File: src/rtl/sr_drive_pkg.sv
// Shared definitions for the SR latch pulse driver.
//   state_e      : FSM state encoding (IDLE, PULSE_S, PULSE_R, GAP)
//   DEF_*        : default parameter values used by the top and the debouncer
package sr_drive_pkg;

  typedef enum logic [1:0] {
    IDLE    = 2'd0,
    PULSE_S = 2'd1,
    PULSE_R = 2'd2,
    GAP     = 2'd3
  } state_e;

  localparam int unsigned DEF_DB_CYCLES    = 4;
  localparam int unsigned DEF_PULSE_CYCLES = 2;
  localparam int unsigned DEF_CNT_W        = 8;
  localparam bit          DEF_R_PRIORITY   = 1'b1;

endpackage

File: src/rtl/sr_debounce.sv
// One input channel: 2-flop synchroniser, debounce filter and rising-edge detect.
// Ports:
//   Clk     in  system clock, rising edge
//   ResetN  in  asynchronous active-low reset
//   raw_i   in  raw asynchronous, possibly bouncy level
//   rise_o  out registered one-cycle pulse on each accepted 0->1 change of the filtered level
module sr_debounce
  import sr_drive_pkg::*;
#(
  parameter int unsigned DB_CYCLES = DEF_DB_CYCLES,
  parameter int unsigned CNT_W     = DEF_CNT_W
) (
  input  logic Clk,
  input  logic ResetN,
  input  logic raw_i,
  output logic rise_o
);

  localparam logic [CNT_W-1:0] DB_LAST = CNT_W'(DB_CYCLES - 1);
  localparam logic [CNT_W-1:0] CNT_ONE = CNT_W'(1);

  logic             sync1_q;
  logic             sync2_q;
  logic             stable_q;
  logic             stable_d;
  logic             rise_q;
  logic             rise_d;
  logic [CNT_W-1:0] cnt_q;
  logic [CNT_W-1:0] cnt_d;

  // Debounce: count consecutive cycles the synced level disagrees with the accepted one.
  always_comb begin
    cnt_d    = {CNT_W{1'b0}};
    stable_d = stable_q;
    if (sync2_q != stable_q) begin
      if (cnt_q == DB_LAST) begin
        // DB_CYCLES-th consecutive disagreeing edge: accept the new level
        stable_d = ~stable_q;
        cnt_d    = {CNT_W{1'b0}};
      end else begin
        cnt_d = cnt_q + CNT_ONE;
      end
    end else begin
      cnt_d = {CNT_W{1'b0}};
    end
    rise_d = stable_d & ~stable_q;
  end

  // Synchroniser, debounce state and registered rise pulse.
  always_ff @(posedge Clk or negedge ResetN) begin
    if (!ResetN) begin
      sync1_q  <= 1'b0;
      sync2_q  <= 1'b0;
      stable_q <= 1'b0;
      cnt_q    <= {CNT_W{1'b0}};
      rise_q   <= 1'b0;
    end else begin
      sync1_q  <= raw_i;
      sync2_q  <= sync1_q;
      stable_q <= stable_d;
      cnt_q    <= cnt_d;
      rise_q   <= rise_d;
    end
  end

  assign rise_o = rise_q;

endmodule

File: src/rtl/sr_pulse_driver.sv
// Turns raw set/reset requests into clean, mutually exclusive S/R pulses for an SR latch
// and tracks the latch state expected downstream.
// Ports:
//   Clk      in  system clock, rising edge
//   ResetN   in  asynchronous active-low reset
//   S_in     in  raw set request (asynchronous, may bounce)
//   R_in     in  raw reset request (asynchronous, may bounce)
//   S        out registered set pulse, PULSE_CYCLES wide
//   R        out registered reset pulse, PULSE_CYCLES wide
//   Busy     out FSM not in IDLE
//   Conflict out one-cycle flag: set and reset both wanted in the same IDLE cycle
//   Qmodel   out expected latch Q
module sr_pulse_driver
  import sr_drive_pkg::*;
#(
  parameter int unsigned DB_CYCLES    = DEF_DB_CYCLES,
  parameter int unsigned PULSE_CYCLES = DEF_PULSE_CYCLES,
  parameter int unsigned CNT_W        = DEF_CNT_W,
  parameter bit          R_PRIORITY   = DEF_R_PRIORITY
) (
  input  logic Clk,
  input  logic ResetN,
  input  logic S_in,
  input  logic R_in,
  output logic S,
  output logic R,
  output logic Busy,
  output logic Conflict,
  output logic Qmodel
);

  localparam logic [CNT_W-1:0] PULSE_LAST = CNT_W'(PULSE_CYCLES - 1);
  localparam logic [CNT_W-1:0] CNT_ONE    = CNT_W'(1);

  logic             req_s;
  logic             req_r;
  logic             s_go;
  logic             r_go;
  state_e           state_q;
  state_e           state_d;
  logic [CNT_W-1:0] pcnt_q;
  logic [CNT_W-1:0] pcnt_d;
  logic             pend_s_q;
  logic             pend_s_d;
  logic             pend_r_q;
  logic             pend_r_d;
  logic             s_q;
  logic             s_d;
  logic             r_q;
  logic             r_d;
  logic             busy_q;
  logic             busy_d;
  logic             conflict_q;
  logic             conflict_d;
  logic             qmodel_q;
  logic             qmodel_d;

  sr_debounce #(.DB_CYCLES(DB_CYCLES), .CNT_W(CNT_W)) u_db_s (
    .Clk    (Clk),
    .ResetN (ResetN),
    .raw_i  (S_in),
    .rise_o (req_s)
  );

  sr_debounce #(.DB_CYCLES(DB_CYCLES), .CNT_W(CNT_W)) u_db_r (
    .Clk    (Clk),
    .ResetN (ResetN),
    .raw_i  (R_in),
    .rise_o (req_r)
  );

  // Next-state, pending-request, pulse-counter and output decode.
  always_comb begin
    state_d    = state_q;
    pcnt_d     = pcnt_q;
    pend_s_d   = pend_s_q;
    pend_r_d   = pend_r_q;
    conflict_d = 1'b0;
    qmodel_d   = qmodel_q;
    s_go       = req_s | pend_s_q;
    r_go       = req_r | pend_r_q;
    case (state_q)
      IDLE: begin
        pcnt_d   = {CNT_W{1'b0}};
        // Whatever is granted here is consumed; the loser of a conflict is dropped.
        pend_s_d = 1'b0;
        pend_r_d = 1'b0;
        if (s_go && r_go) begin
          conflict_d = 1'b1;
          if (R_PRIORITY) begin
            state_d  = PULSE_R;
            qmodel_d = 1'b0;
          end else begin
            state_d  = PULSE_S;
            qmodel_d = 1'b1;
          end
        end else if (s_go) begin
          state_d  = PULSE_S;
          qmodel_d = 1'b1;
        end else if (r_go) begin
          state_d  = PULSE_R;
          qmodel_d = 1'b0;
        end else begin
          state_d = IDLE;
        end
      end
      PULSE_S, PULSE_R: begin
        pend_s_d = pend_s_q | req_s;
        pend_r_d = pend_r_q | req_r;
        if (pcnt_q == PULSE_LAST) begin
          state_d = GAP;
          pcnt_d  = {CNT_W{1'b0}};
        end else begin
          pcnt_d = pcnt_q + CNT_ONE;
        end
      end
      GAP: begin
        pend_s_d = pend_s_q | req_s;
        pend_r_d = pend_r_q | req_r;
        state_d  = IDLE;
      end
      default: begin
        state_d = IDLE;
      end
    endcase
    // Outputs are registered copies of the next state, so they follow state_q exactly.
    s_d    = (state_d == PULSE_S);
    r_d    = (state_d == PULSE_R);
    busy_d = (state_d != IDLE);
  end

  // State, counters, pending flags and registered outputs.
  always_ff @(posedge Clk or negedge ResetN) begin
    if (!ResetN) begin
      state_q    <= IDLE;
      pcnt_q     <= {CNT_W{1'b0}};
      pend_s_q   <= 1'b0;
      pend_r_q   <= 1'b0;
      s_q        <= 1'b0;
      r_q        <= 1'b0;
      busy_q     <= 1'b0;
      conflict_q <= 1'b0;
      qmodel_q   <= 1'b0;
    end else begin
      state_q    <= state_d;
      pcnt_q     <= pcnt_d;
      pend_s_q   <= pend_s_d;
      pend_r_q   <= pend_r_d;
      s_q        <= s_d;
      r_q        <= r_d;
      busy_q     <= busy_d;
      conflict_q <= conflict_d;
      qmodel_q   <= qmodel_d;
    end
  end

  assign S        = s_q;
  assign R        = r_q;
  assign Busy     = busy_q;
  assign Conflict = conflict_q;
  assign Qmodel   = qmodel_q;

endmodule

File: config.mk
export PLATFORM = ihp-sg13g2
export DESIGN_NAME = sr_pulse_driver
export DESIGN_NICKNAME = d
export VERILOG_FILES = /design/src/rtl/sr_drive_pkg.sv /design/src/rtl/sr_debounce.sv /design/src/rtl/sr_pulse_driver.sv
export SDC_FILE = /design/constraint.sdc
export NUM_CORES = 1
export LEC_CHECK = 0
export BUFFER_PORTS_ARGS = -buffer_cell sg13g2_buf_2
export CAP_MARGIN = 10
export CORE_UTILIZATION = 55
export CTS_CLUSTER_DIAMETER = 80
export DETAILED_ROUTE_END_ITERATION = 10
export PLACE_DENSITY = 0.8
export SLEW_MARGIN = 20
export SYNTH_ARGS = -nofsm -noshare
export SYNTH_HDL_FRONTEND = slang
export SYNTH_SLANG_ARGS = --single-unit
File: constraint.sdc
create_clock -name Clk -period 2.8 [get_ports Clk]
set_clock_uncertainty 0.2 [all_clocks]
set_input_delay 0.28 -clock Clk [delete_from_list [all_inputs] [get_ports Clk]]
set_output_delay 0.28 -clock Clk [all_outputs]
set_load 0.005 [all_outputs]
==> results of run 1 <==
==> where the power goes <==
group,switching (mW),internal [mW]
combinational,0.150,0.114
sequential,0.0627,0.947
clock,0.133,0.126
==> worst max-delay path, cell delays in order (launching register included) <==
cell and delay, ns:
dfrbpq_1 0.22, buf_1 0.13, nor2_1 0.19, buf_1 0.21, nor2_1 0.08, and2_1 0.08
==> worst paths after layout <==
kind | slack [ns] | to | start
max in group asynchronous | 1.86 | u_db_r.cnt_q[6] | ResetN
max | 1.57 | pcnt_q[2] | state_q[1]
min in group Clk | 0.10 | Qmodel | Qmodel
min reg2reg | 0.10 | Qmodel | Qmodel
min | 0.02 | u_db_r.sync1_q | ResetN
max reg2reg | 1.57 | pcnt_q[2] | state_q[1]
==> timing repair <==
action,CTS,global route
hold endpoints to repair,4,0
hold buffers,4,0
setup buffers,0,0
resized for setup,0,0
endpoints found under the setup margin,0,0
==> cell usage after synthesis <==
library cell and n:
inv_1 5, nand4_1 3, and4_1 2, nor4_2 1, nor3_1 5, or2_1 2
buf_4 1, nor4_1 4, buf_2 2, a22oi_1 1, xor2_1 12, nand2b_2 1
mux2_1 1, nand2b_1 2, xnor2_1 9, nor2b_1 4, nand2_1 12, and2_1 4
or4_1 3, nand3_1 6, nor2_1 28, a21oi_1 10, o21ai_1 2, dfrbpq_1 41
nand3b_1 1
==> routing by layer <==
layer | routed length (um) | global-route usage, %
Metal4 | 211 | 0.1167
Metal5 | 0 | 0
Metal2 | 2363 | 15.09
Metal3 | 1754 | 7.686
==> area by class of cell <==
| cell class | instances | share of cell area (%) |
|---|---|---|
| repair buffers | 21 | 5.729 |
| inverters | 5 | 0.7673 |
| flip-flops and latches | 41 | 56.62 |
| clock inverters | 7 | 1.074 |
| clock buffers | 9 | 3.683 |
| multi-input cells | 113 | 32.12 |
==> sequential cells by signal (all words and copies together) (netlist names) <==
register,count
Busy,1
Conflict,1
Qmodel,1
R,1
S,1
pcnt_q,8
pend_r_q,1
pend_s_q,1
state_q,2
u_db_r.cnt_q,8
u_db_r.rise_o,1
u_db_r.stable_q,1
u_db_r.sync1_q,1
u_db_r.sync2_q,1
u_db_s.cnt_q,8
u_db_s.rise_o,1
u_db_s.stable_q,1
u_db_s.sync1_q,1
u_db_s.sync2_q,1
==> cell families (layout without fill, tap and decap cells) <==
family	after synthesis	after routing
simple gates	78	78
xor+xnor	21	21
flops	41	41
buf+inv	8	42
mux	1	1
compound gates	13	13
==> per-stage QoR <==
stage / cell area (um2) / hold slack (ns) / setup slack (ns)
after detailed placement: 3313 / -0.01468 / 1.607
after global placement: 3313 / -0.01471 / 1.646
after CTS: 3547 / 0.01232 / 1.588
after global routing: 3547 / 0.0002182 / 1.478
final: 3547 / 0.02226 / 1.568
after floorplan: 3208 / -0.01642 / 1.750
==> implementation parameters, run 1 <==
Parameter                              Value

CTS
  Number of buffers created by CTS    9
  Number of buffers on the longest clock path    2
  Number of H-tree levels    3
  Sinks on the clock net    41
  Clock input transition at the sequential cells of the worst setup and hold paths    0.05 ns
  Worst skew pair latency    0.22 ns
  Root buffer cell    buf_4
  TritonCTS clock tree    done

Detailed routing
  Number of iterations in the first detailed-routing pass    4
  Via count normalized by instance count    6.347
  Number of remaining DRC errors    0
  Iteration-0 DRC count of the detailed router    75
  Sum of routed wire length over all layers    4.329 mm
  Via Count    1,244
  Antenna viol nets, final    0
  Routed length per instance    22.09 um

Timing
  Post-route clock period utilization    43.99%
  Total Negative Setup Slacks    0 ns
  Count of final hold-check violations    0
  Worst slew slack as a fraction of its limit    87.04%
  Final setup vio count    0
  Fmax    811.9 MHz
  Slew at the pin closest to its max-slew limit    0.3250 ns
  Max-fanout violation count    0
  Number of max-slew violations in the final report    0
  Final Critical Period    1.232 ns
  RSZ-0062 raised after global routing    no

Floorplanning
  Height of the chip    111.4 um
  IO Count    9
  Standard cell core area    5447 um2
  Die area    12,400 um2
  Starting utilization of the core area    58.89%
  Number of placement rows    19
  Width of the chip    111.4 um
  Taps Inserted    0

Final layout
  ANT cells    0
  Leading cell types in the layout, fill and taps excluded    dfrbpq_1, nor2_1, xor2_1, nand2_1, inv_1
  Area of the multi-input gates    1139 um2
  Flip-flop and latch area    2009 um2
  Share of layout cells above drive strength 1    9.694%
  Number of fillers in the final layout    262
  Post-layout util    65.12%
  Non-filler instance count after layout    196
  Relative area change from synthesis to final layout    10.58%
  Most common cell after layout, fill and taps aside    dfrbpq_1
  Nets    195

Global route
  Largest net degree at the start of global routing    9
  Vias in the first global route    1,258
  Initial antenna violation count    0
  Tot GR Track Use    5.481%
  Total overflow reported by the global router    0
  Global-route wire length before repair    7.524 mm

Setup path
  Worst setup path class    reg -> reg
  Endpoint kind of the worst setup timing path    register
  Critical Path AT    1.14 ns
  Startpoint Class    register
  Cell depth of the worst flop-to-flop path    5
  Worst-path maximum fanout    8
  CP Data Required Time    2.71 ns

Logic synthesis
  Share of the synthesized netlist area taken by xor and xnor gates    9.502%
  Post-synthesis average cell area    19.80 um2
  Simple-gate portion of the synthesized area    21.72%
  Mux contribution to synthesized area    0.5656%
  Synth warn    1
  Number of register bits inferred by synthesis    41
  Compound-Gate Fraction of Synth Area    3.732%
  Post-synth top area cell    dfrbpq_1
  Distinct cell type count of the synthesized netlist    25
  Largest cells by area after synthesis    dfrbpq_1, nor2_1, xor2_1, xnor2_1, a21oi_1
  Total standard cell area after synthesis    3208 um2
  Nets in the synthesized netlist    166
  Number of cells produced by synthesis    162
  Register area share after synthesis    62.61%
  Main combinational cell family by area after synthesis    simple AND/OR/NAND/NOR gates
  Area fraction of the dominant cell type after synthesis    62.61%

Power
  Standby leakage power    136.7 nW
  Power Dens Cells    431.8 nW/um2
  Power consumption    1.532 mW
  Maximum vdd drop    2.447 mV

Place
  Placer Congestion    0.4611
  Final HPWL DP    3.086 mm
  Placed Cells    176
  # port buffers    8

Hold path
  Class of the most critical hold timing path    in -> async

Job
  Maxcap violations    0

Run status
  Status    finished, final reports clean
Power figures use the tool's default switching activity.
==> inputs of run 2 (changes only) <==
- CORE_UTILIZATION: 55 -> 53
- PLACE_DENSITY: 0.8 -> 0.81
- clock period: 2.8 -> 1.05 ns (I/O delays scaled with it)
==> implementation parameters, run 2 (same netlist as run 1, synthesis figures left out) <==
Parameter                              Value

Run status
  Status    finished, violations left (was finished, final reports clean)
  Violated checks    negative hold slack, negative setup slack

Timing
  Number of max-slew violations in the final report    0 (unchanged)
  Hold Worst Slack    -0.002341 ns (was 0.02226 ns)
  Final setup vio count    8 (was 0)
  Slew at the pin closest to its max-slew limit    0.3488 ns (was 0.3250 ns)
  Fmax    891.4 MHz (was 811.9 MHz)
  Max-fanout violation count    0 (unchanged)
  Post-route worst setup slack    -0.07178 ns (was 1.568 ns)
  Final Critical Period    1.122 ns (was 1.232 ns)
  Count of final hold-check violations    1 (was 0)
  Worst slew slack as a fraction of its limit    86.09% (was 87.04%)
  Post-route clock period utilization    106.8% (was 43.99%)
  RSZ-0062 raised after global routing    yes (was no)

CTS
  Number of buffers on the longest clock path    2 (unchanged)
  Sinks on the clock net    41 (unchanged)
  Number of buffers created by CTS    9 (unchanged)
  TritonCTS clock tree    done (unchanged)
  Number of H-tree levels    3 (unchanged)
  Clock input transition at the sequential cells of the worst setup and hold paths    0.04 ns (was 0.05 ns)
  Root buffer cell    buf_4 (unchanged)
  Worst skew pair latency    0.22 ns (about the same)

Detailed routing
  Routed length per instance    21.77 um (was 22.09 um)
  Routed length on Metal2    3.143 mm (was 2.363 mm)
  Uppermost layer routed    Metal4 (unchanged)
  Antenna viol nets, final    0 (unchanged)
  Via count normalized by instance count    5.668 (was 6.347)
  Number of iterations in the first detailed-routing pass    4 (unchanged)
  Via Count    1,298 (was 1,244)
  Detailed-routed wire length on Metal3    1.778 mm (was 1.754 mm)
  Iteration-0 DRC count of the detailed router    52 (was 75)
  Metal4 Wirelength    63 um (was 211 um)
  Sum of routed wire length over all layers    4.985 mm (was 4.329 mm)
  Number of remaining DRC errors    0 (unchanged)

Power
  Maximum vdd drop    6.845 mV (was 2.447 mV)
  Power Dens Cells    1088 nW/um2 (was 431.8 nW/um2)
  Standby leakage power    142.7 nW (was 136.7 nW)

Final layout
  Relative area change from synthesis to final layout    22.74% (was 10.58%)
  Nets    228 (was 195)
  Non-filler instance count after layout    229 (was 196)
  Leading cell types in the layout, fill and taps excluded    buf_1, dfrbpq_1, nor2_1, buf_2 (was dfrbpq_1, nor2_1, xor2_1, nand2_1, inv_1)
  Registers with the most flip-flops    pcnt_q x8, u_db_r.cnt_q x8, u_db_s.cnt_q x8 (unchanged)
  Number of fillers in the final layout    270 (was 262)
  ANT cells    0 (unchanged)
  Share of layout cells above drive strength 1    22.71% (was 9.694%)
  Most common cell after layout, fill and taps aside    buf_1 (was dfrbpq_1)

Global route
  Largest net degree at the start of global routing    9 (unchanged)
  Initial antenna violation count    0 (unchanged)
  Tot GR Track Use    5.853% (was 5.481%)
  Global-route wire length before repair    8.121 mm (was 7.524 mm)
  Vias in the first global route    1,316 (was 1,258)
  Total overflow reported by the global router    0 (unchanged)

Floorplanning
  Width of the chip    112.8 um (was 111.4 um)
  Standard cell core area    5842 um2 (was 5447 um2)
  Taps Inserted    0 (unchanged)
  Starting utilization of the core area    54.91% (was 58.89%)
  Number of placement rows    20 (was 19)
  Die area    12,720 um2 (was 12,400 um2)
  IO Count    9 (unchanged)
  Height of the chip    112.8 um (was 111.4 um)

Job
  Maxcap violations    0 (unchanged)

Setup path
  Endpoint kind of the worst setup timing path    register (unchanged)
  Worst-path cell with the longest stage delay    or4_1 (was dfrbpq_1)
  CP Data Required Time    0.96 ns (was 2.71 ns)
  Critical Path, Cell by Cell    or4_1, nor4_2, a21oi_1, nor2b_1 (was buf_1, nor2_1, buf_1, nor2_1, and2_1)
  Worst setup path class    reg -> reg (unchanged)
  Startpoint Class    register (unchanged)
  Worst-path maximum fanout    5 (was 8)
  Critical path's largest stage delay    0.21 ns (was 0.22 ns)
  Crit-path leading delay family    simple AND/OR/NAND/NOR gates (unchanged)
  Critical Path AT    1.03 ns (was 1.14 ns)
  Buffer and inverter count on the worst path    0 (was 2)

Place
  # port buffers    8 (unchanged)
  Placed Cells    202 (was 176)
  Placer Congestion    0.4683 (was 0.4611)
  Final HPWL DP    3.575 mm (was 3.086 mm)

Hold path
  Class of the most critical hold timing path    reg -> reg (was in -> async)
[run 2: cell types whose count changed in the layout (fill, tap and decap cells not counted), sizes merged]
cell	delta
dlygate4sd3	-1
buf	+34
[run 2: what timing repair did]
item,in CTS,in global routing
hold endpoints to repair,8,0
endpoints found under the setup margin,11,22
hold buffers,3,0
setup buffers,6,2
gates resized for setup,4,25
pin swaps,7,15
[run 2: per-stage QoR]
stage / power [mW] / setup TNS [ns] / util, % / instance area [um2] / setup slack (ns)
CTS: 4.201 / -0.1885 / 65.68 / 3837 / -0.03656
global route: 4.501 / -0.9203 / 67.39 / 3937 / -0.1032
finish: 4.284 / -0.3457 / 67.39 / 3937 / -0.07178
detailed placement: 3.494 / -0.3110 / 60.50 / 3534 / -0.07191
global placement: 3.428 / -0.02433 / 60.50 / 3534 / -0.01599
floorplan: 3.184 / -0.00002265 / - / 3208 / -0.00002265
[run 2: worst reg2reg max path, stage delays in order (launching register included)]
cell	delay (ns)
dfrbpq_2	0.19
or4_1	0.21
nor4_2	0.20
a21oi_1	0.11
nor2b_1	0.09
[run 2: cell type report]
class / instances / area (um2) / share of cell area [%]
Timing Repair Buffer: 54 / 497.1 / 12.63
Clock buffer: 9 / 130.6 / 3.318
Multi-Input combinational cell: 113 / 1216 / 30.88
Clock inverter: 7 / 38.10 / 0.9677
Inverter: 5 / 29.03 / 0.7373
Sequential cell: 41 / 2027 / 51.47
[run 2: path summary, 6_finish.rpt]
check	start	to	slack (ns)	cells after the start
setup / recovery	pcnt_q[2]	R	-0.07	4
max in group asynchronous	ResetN	S	0.10	3
setup reg to reg	pcnt_q[2]	R	-0.07	4
hold / removal	u_db_r.sync1_q	u_db_r.sync2_q	-0.002	0
min in group asynchronous	ResetN	pend_r_q	0.27	2
hold reg to reg	u_db_r.sync1_q	u_db_r.sync2_q	-0.002	0
[run 2: report_power, final]
part	internal, mW	switching, mW	total [mW]
registers	2.54	0.138	2.68
clock network	0.334	0.351	0.685
logic	0.418	0.499	0.918
total	3.29	0.988	4.28
[run 2: metal layers]
layer / vias to the layer above / track usage, %
Metal3: 14 / 7.453
Metal4: 0 / 0
Metal2: 577 / 17.23
Metal5: - / 0
Metal1: 707 / -
==> inputs of run 3 (changes only) <==
--- a/config.mk
+++ b/config.mk
@@ -11,4 +11,5 @@
 export CTS_CLUSTER_DIAMETER = 80
+export CTS_CLUSTER_SIZE = 4
 export DETAILED_ROUTE_END_ITERATION = 10
-export PLACE_DENSITY = 0.81
+export PLACE_DENSITY = 0.8
 export SLEW_MARGIN = 20
@@ -16,2 +17,3 @@
 export SYNTH_HDL_FRONTEND = slang
+export SYNTH_HIERARCHICAL = 1
 export SYNTH_SLANG_ARGS = --single-unit
--- a/constraint.sdc
+++ b/constraint.sdc
@@ -4,2 +4,2 @@
 set_output_delay 0.105 -clock Clk [all_outputs]
-set_load 0.005 [all_outputs]
+set_load 0.01 [all_outputs]
==> implementation parameters, run 3 <==
Parameter                              Value

Logic synthesis
  Leading post-synthesis cells by instance count    dfrbpq_1, nor2_1, and2_1 (was dfrbpq_1, nor2_1, nand2_1, xor2_1, a21oi_1)
  Main combinational cell family by area after synthesis    simple AND/OR/NAND/NOR gates (unchanged)
  Cell with the most instances after synthesis    dfrbpq_1 (unchanged)
  Register area share after synthesis    59.26% (was 62.61%)
  Compound-Gate Fraction of Synth Area    4.710% (was 3.732%)
  Simple-gate portion of the synthesized area    23.07% (was 21.72%)
  Area fraction of the dominant cell type after synthesis    59.26% (was 62.61%)
  Number of cells produced by synthesis    173 (was 162)
  Mux contribution to synthesized area    3.212% (was 0.5656%)
  Number of register bits inferred by synthesis    41 (unchanged)
  Nets in the synthesized netlist    177 (was 166)
  Primary flip-flop cell chosen by synthesis mapping    dfrbpq_1 (unchanged)
  Share of the synthesized netlist area taken by xor and xnor gates    7.709% (was 9.502%)
  Synth warn    5 (was 1)
  Post-synthesis average cell area    19.59 um2 (was 19.80 um2)
  Distinct cell type count of the synthesized netlist    25 (unchanged)
  Largest cells by area after synthesis    dfrbpq_1, nor2_1, xnor2_1, xor2_1, mux2_1 (was dfrbpq_1, nor2_1, xor2_1, xnor2_1, a21oi_1)
  Post-synth top area cell    dfrbpq_1 (unchanged)
  Total standard cell area after synthesis    3389 um2 (was 3208 um2)

Power
  Internal Power    3.351 mW (was 3.295 mW)
  Total net switching power    1.126 mW (was 0.9884 mW)
  Standby leakage power    145.7 nW (was 142.7 nW)
  Clock network power share    15.4% (was 16.0%)
  Maximum vdd drop    7.281 mV (was 6.845 mV)
  Fraction of power consumed by combinational cells    25.3% (was 21.4%)
  Net switching fraction of the power    25.15% (was 23.08%)
  Power Dens Cells    1083 nW/um2 (was 1088 nW/um2)
  Part of the total power dissipated in sequential elements    59.3% (was 62.6%)

Floorplanning
  Width of the chip    115.0 um (was 112.8 um)
  Die area    13,220 um2 (was 12,720 um2)
  IO Count    9 (unchanged)
  Standard cell core area    6024 um2 (was 5842 um2)
  Taps Inserted    0 (unchanged)
  Starting utilization of the core area    56.27% (was 54.91%)
  Height of the chip    115.0 um (was 112.8 um)
  Number of placement rows    20 (unchanged)

Timing
  Max-fanout violation count    0 (unchanged)
  Slew at the pin closest to its max-slew limit    0.1833 ns (was 0.3488 ns)
  Number of max-slew violations in the final report    0 (unchanged)
  Final setup vio count    7 (was 8)
  Post-route worst setup slack    -0.1064 ns (was -0.07178 ns)
  RSZ-0062 raised after global routing    yes (unchanged)
  Final Critical Period    1.156 ns (was 1.122 ns)
  Count of final hold-check violations    0 (was 1)
  Post-route clock period utilization    110.1% (was 106.8%)
  Total Negative Setup Slacks    -0.3573 ns (was -0.3457 ns)
  Fmax    864.8 MHz (was 891.4 MHz)
  Worst slew slack as a fraction of its limit    92.69% (was 86.09%)

Global route
  Global-route wire length before repair    8.740 mm (was 8.121 mm)
  Largest net degree at the start of global routing    9 (unchanged)
  Tot GR Track Use    6.163% (was 5.853%)
  Vias in the first global route    1,429 (was 1,316)
  Total overflow reported by the global router    0 (unchanged)
  Initial antenna violation count    0 (unchanged)

Final layout
  ANT cells    0 (unchanged)
  Registers with the most flip-flops    pcnt_q x8, u_db_r/cnt_q x8, u_db_s/cnt_q x8 (was pcnt_q x8, u_db_r.cnt_q x8, u_db_s.cnt_q x8)
  Number of fillers in the final layout    265 (was 270)
  Leading cell types in the layout, fill and taps excluded    buf_1, dfrbpq_1, nor2_1, buf_2 (unchanged)
  Share of layout cells above drive strength 1    19.59% (was 22.71%)
  Nets    244 (was 228)
  Relative area change from synthesis to final layout    22.00% (was 22.74%)
  Most common cell after layout, fill and taps aside    buf_1 (unchanged)

CTS
  Clock input transition at the sequential cells of the worst setup and hold paths    0.04 ns (about the same)
  Root buffer cell    buf_4 (unchanged)
  Number of buffers on the longest clock path    2 (unchanged)
  Number of H-tree levels    3 (unchanged)
  Number of buffers created by CTS    9 (unchanged)
  Sinks on the clock net    41 (unchanged)
  Worst skew pair latency    0.23 ns (was 0.22 ns)
  TritonCTS clock tree    done (unchanged)

Detailed routing
  Routed length on Metal2    3.148 mm (was 3.143 mm)
  Number of remaining DRC errors    0 (unchanged)
  Routed length per instance    23.32 um (was 21.77 um)
  Via Count    1,489 (was 1,298)
  Detailed-routed wire length on Metal3    2.124 mm (was 1.778 mm)
  Number of iterations in the first detailed-routing pass    4 (unchanged)
  Antenna viol nets, final    0 (unchanged)
  Via count normalized by instance count    6.078 (was 5.668)
  Metal4 Wirelength    439 um (was 63 um)
  Sum of routed wire length over all layers    5.713 mm (was 4.985 mm)
  Iteration-0 DRC count of the detailed router    105 (was 52)

Job
  Maxcap violations    0 (unchanged)

Setup path
  Startpoint Class    register (unchanged)
  Endpoint kind of the worst setup timing path    register (unchanged)
  Worst setup path class    reg -> reg (unchanged)
  CP Data Required Time    0.95 ns (was 0.96 ns)
  Critical Path AT    1.05 ns (was 1.03 ns)
  Worst-path maximum fanout    4 (was 5)

Place
  Placer Congestion    0.4542 (was 0.4683)
  Final HPWL DP    3.802 mm (was 3.575 mm)
  # port buffers    8 (unchanged)
  Setup slack after placement    -0.05590 ns (was -0.07191 ns)

Hold path
  Class of the most critical hold timing path    reg -> reg (unchanged)

Run status
  Violated checks    negative setup slack (was negative hold slack, negative setup slack)
  Status    finished, violations left (unchanged)
[run 3: repair_timing]
item / CTS / global route
hold endpoints to repair: 5 / 0
cloned: 0 / 0
resized for setup: 8 / 13
pin swaps: 8 / 14
hold buffers: 5 / 0
setup endpoints to repair: 10 / 14
setup buffers: 5 / 12
[run 3: stage by stage]
step | std cells | total power [mW] | util (%) | hold slack [ns] | area (um2)
floorplan | 173 | 3.260 | - | -0.06277 | 3389
global placement | 208 | 3.512 | 60.93 | -0.01423 | 3671
detailed placement | 208 | 3.590 | 60.93 | -0.01578 | 3671
CTS | 233 | 4.362 | 66.54 | 0.1151 | 4008
global route | 245 | 4.688 | 68.64 | 0.1185 | 4135
finish | 245 | 4.477 | 68.64 | 0.1095 | 4135
[run 3: area by class of cell]
cell class / instances / area, um2 / share of cell area [%]
sequential: 41 / 2021 / 48.88
multi-input combinational: 124 / 1379 / 33.35
timing repair buffer: 59 / 538.9 / 13.03
clock inverter: 7 / 38.10 / 0.9215
inverter: 5 / 27.22 / 0.6582
clock buffer: 9 / 130.6 / 3.159
[run 3: kinds of logic (layout without fill, tap and decap cells)]
| group | count (synthesis) | in the layout |
|---|---|---|
| and+or+nand+nor | 85 | 85 |
| DFF | 41 | 41 |
| xor gates and xnor gates | 18 | 18 |
| AOI/OAI and AO/OA | 15 | 15 |
| buffers and inverters | 8 | 80 |
| muxes | 6 | 6 |
[run 3: power groups by stage]
stage / logic (mW) / clock network (mW) / registers [mW]
after CTS: 1.00 / 0.707 / 2.65
final: 1.13 / 0.689 / 2.66
after detailed placement: 0.924 / 0 / 2.67
after global placement: 0.857 / 0 / 2.65
after global routing: 1.25 / 0.764 / 2.68
after floorplan: 0.593 / 0 / 2.67
[run 3: final timing paths]
| check | startpoint | to | slack, ns | cells after the start |
|---|---|---|---|---|
| max in group asynchronous | ResetN | u_db_r/sync2_q | 0.11 | 3 |
| setup reg to reg | pcnt_q[2] | state_q[1] | -0.11 | 5 |
| hold reg to reg | Qmodel | Qmodel | 0.11 | 2 |
| setup / recovery | pcnt_q[2] | state_q[1] | -0.11 | 5 |
| min in group asynchronous | ResetN | u_db_s/cnt_q[2] | 0.28 | 2 |
| hold / removal | Qmodel | Qmodel | 0.11 | 2 |
[run 3: per-layer routing]
metal	up-vias	share of wire [%]	GRT usage [%]
Metal4	0	7.7	0.4397
Metal2	663	55	17.26
Metal1	770	-	-
Metal5	-	0	0
Metal3	56	37	8.127
[run 3: worst max-delay path, cell delays in order, from the launching register on]
cell	delay (ns)
dfrbpq_1	0.19
or4_1	0.22
nor4_2	0.11
buf_2	0.13
nand2b_1	0.08
a22oi_1	0.09
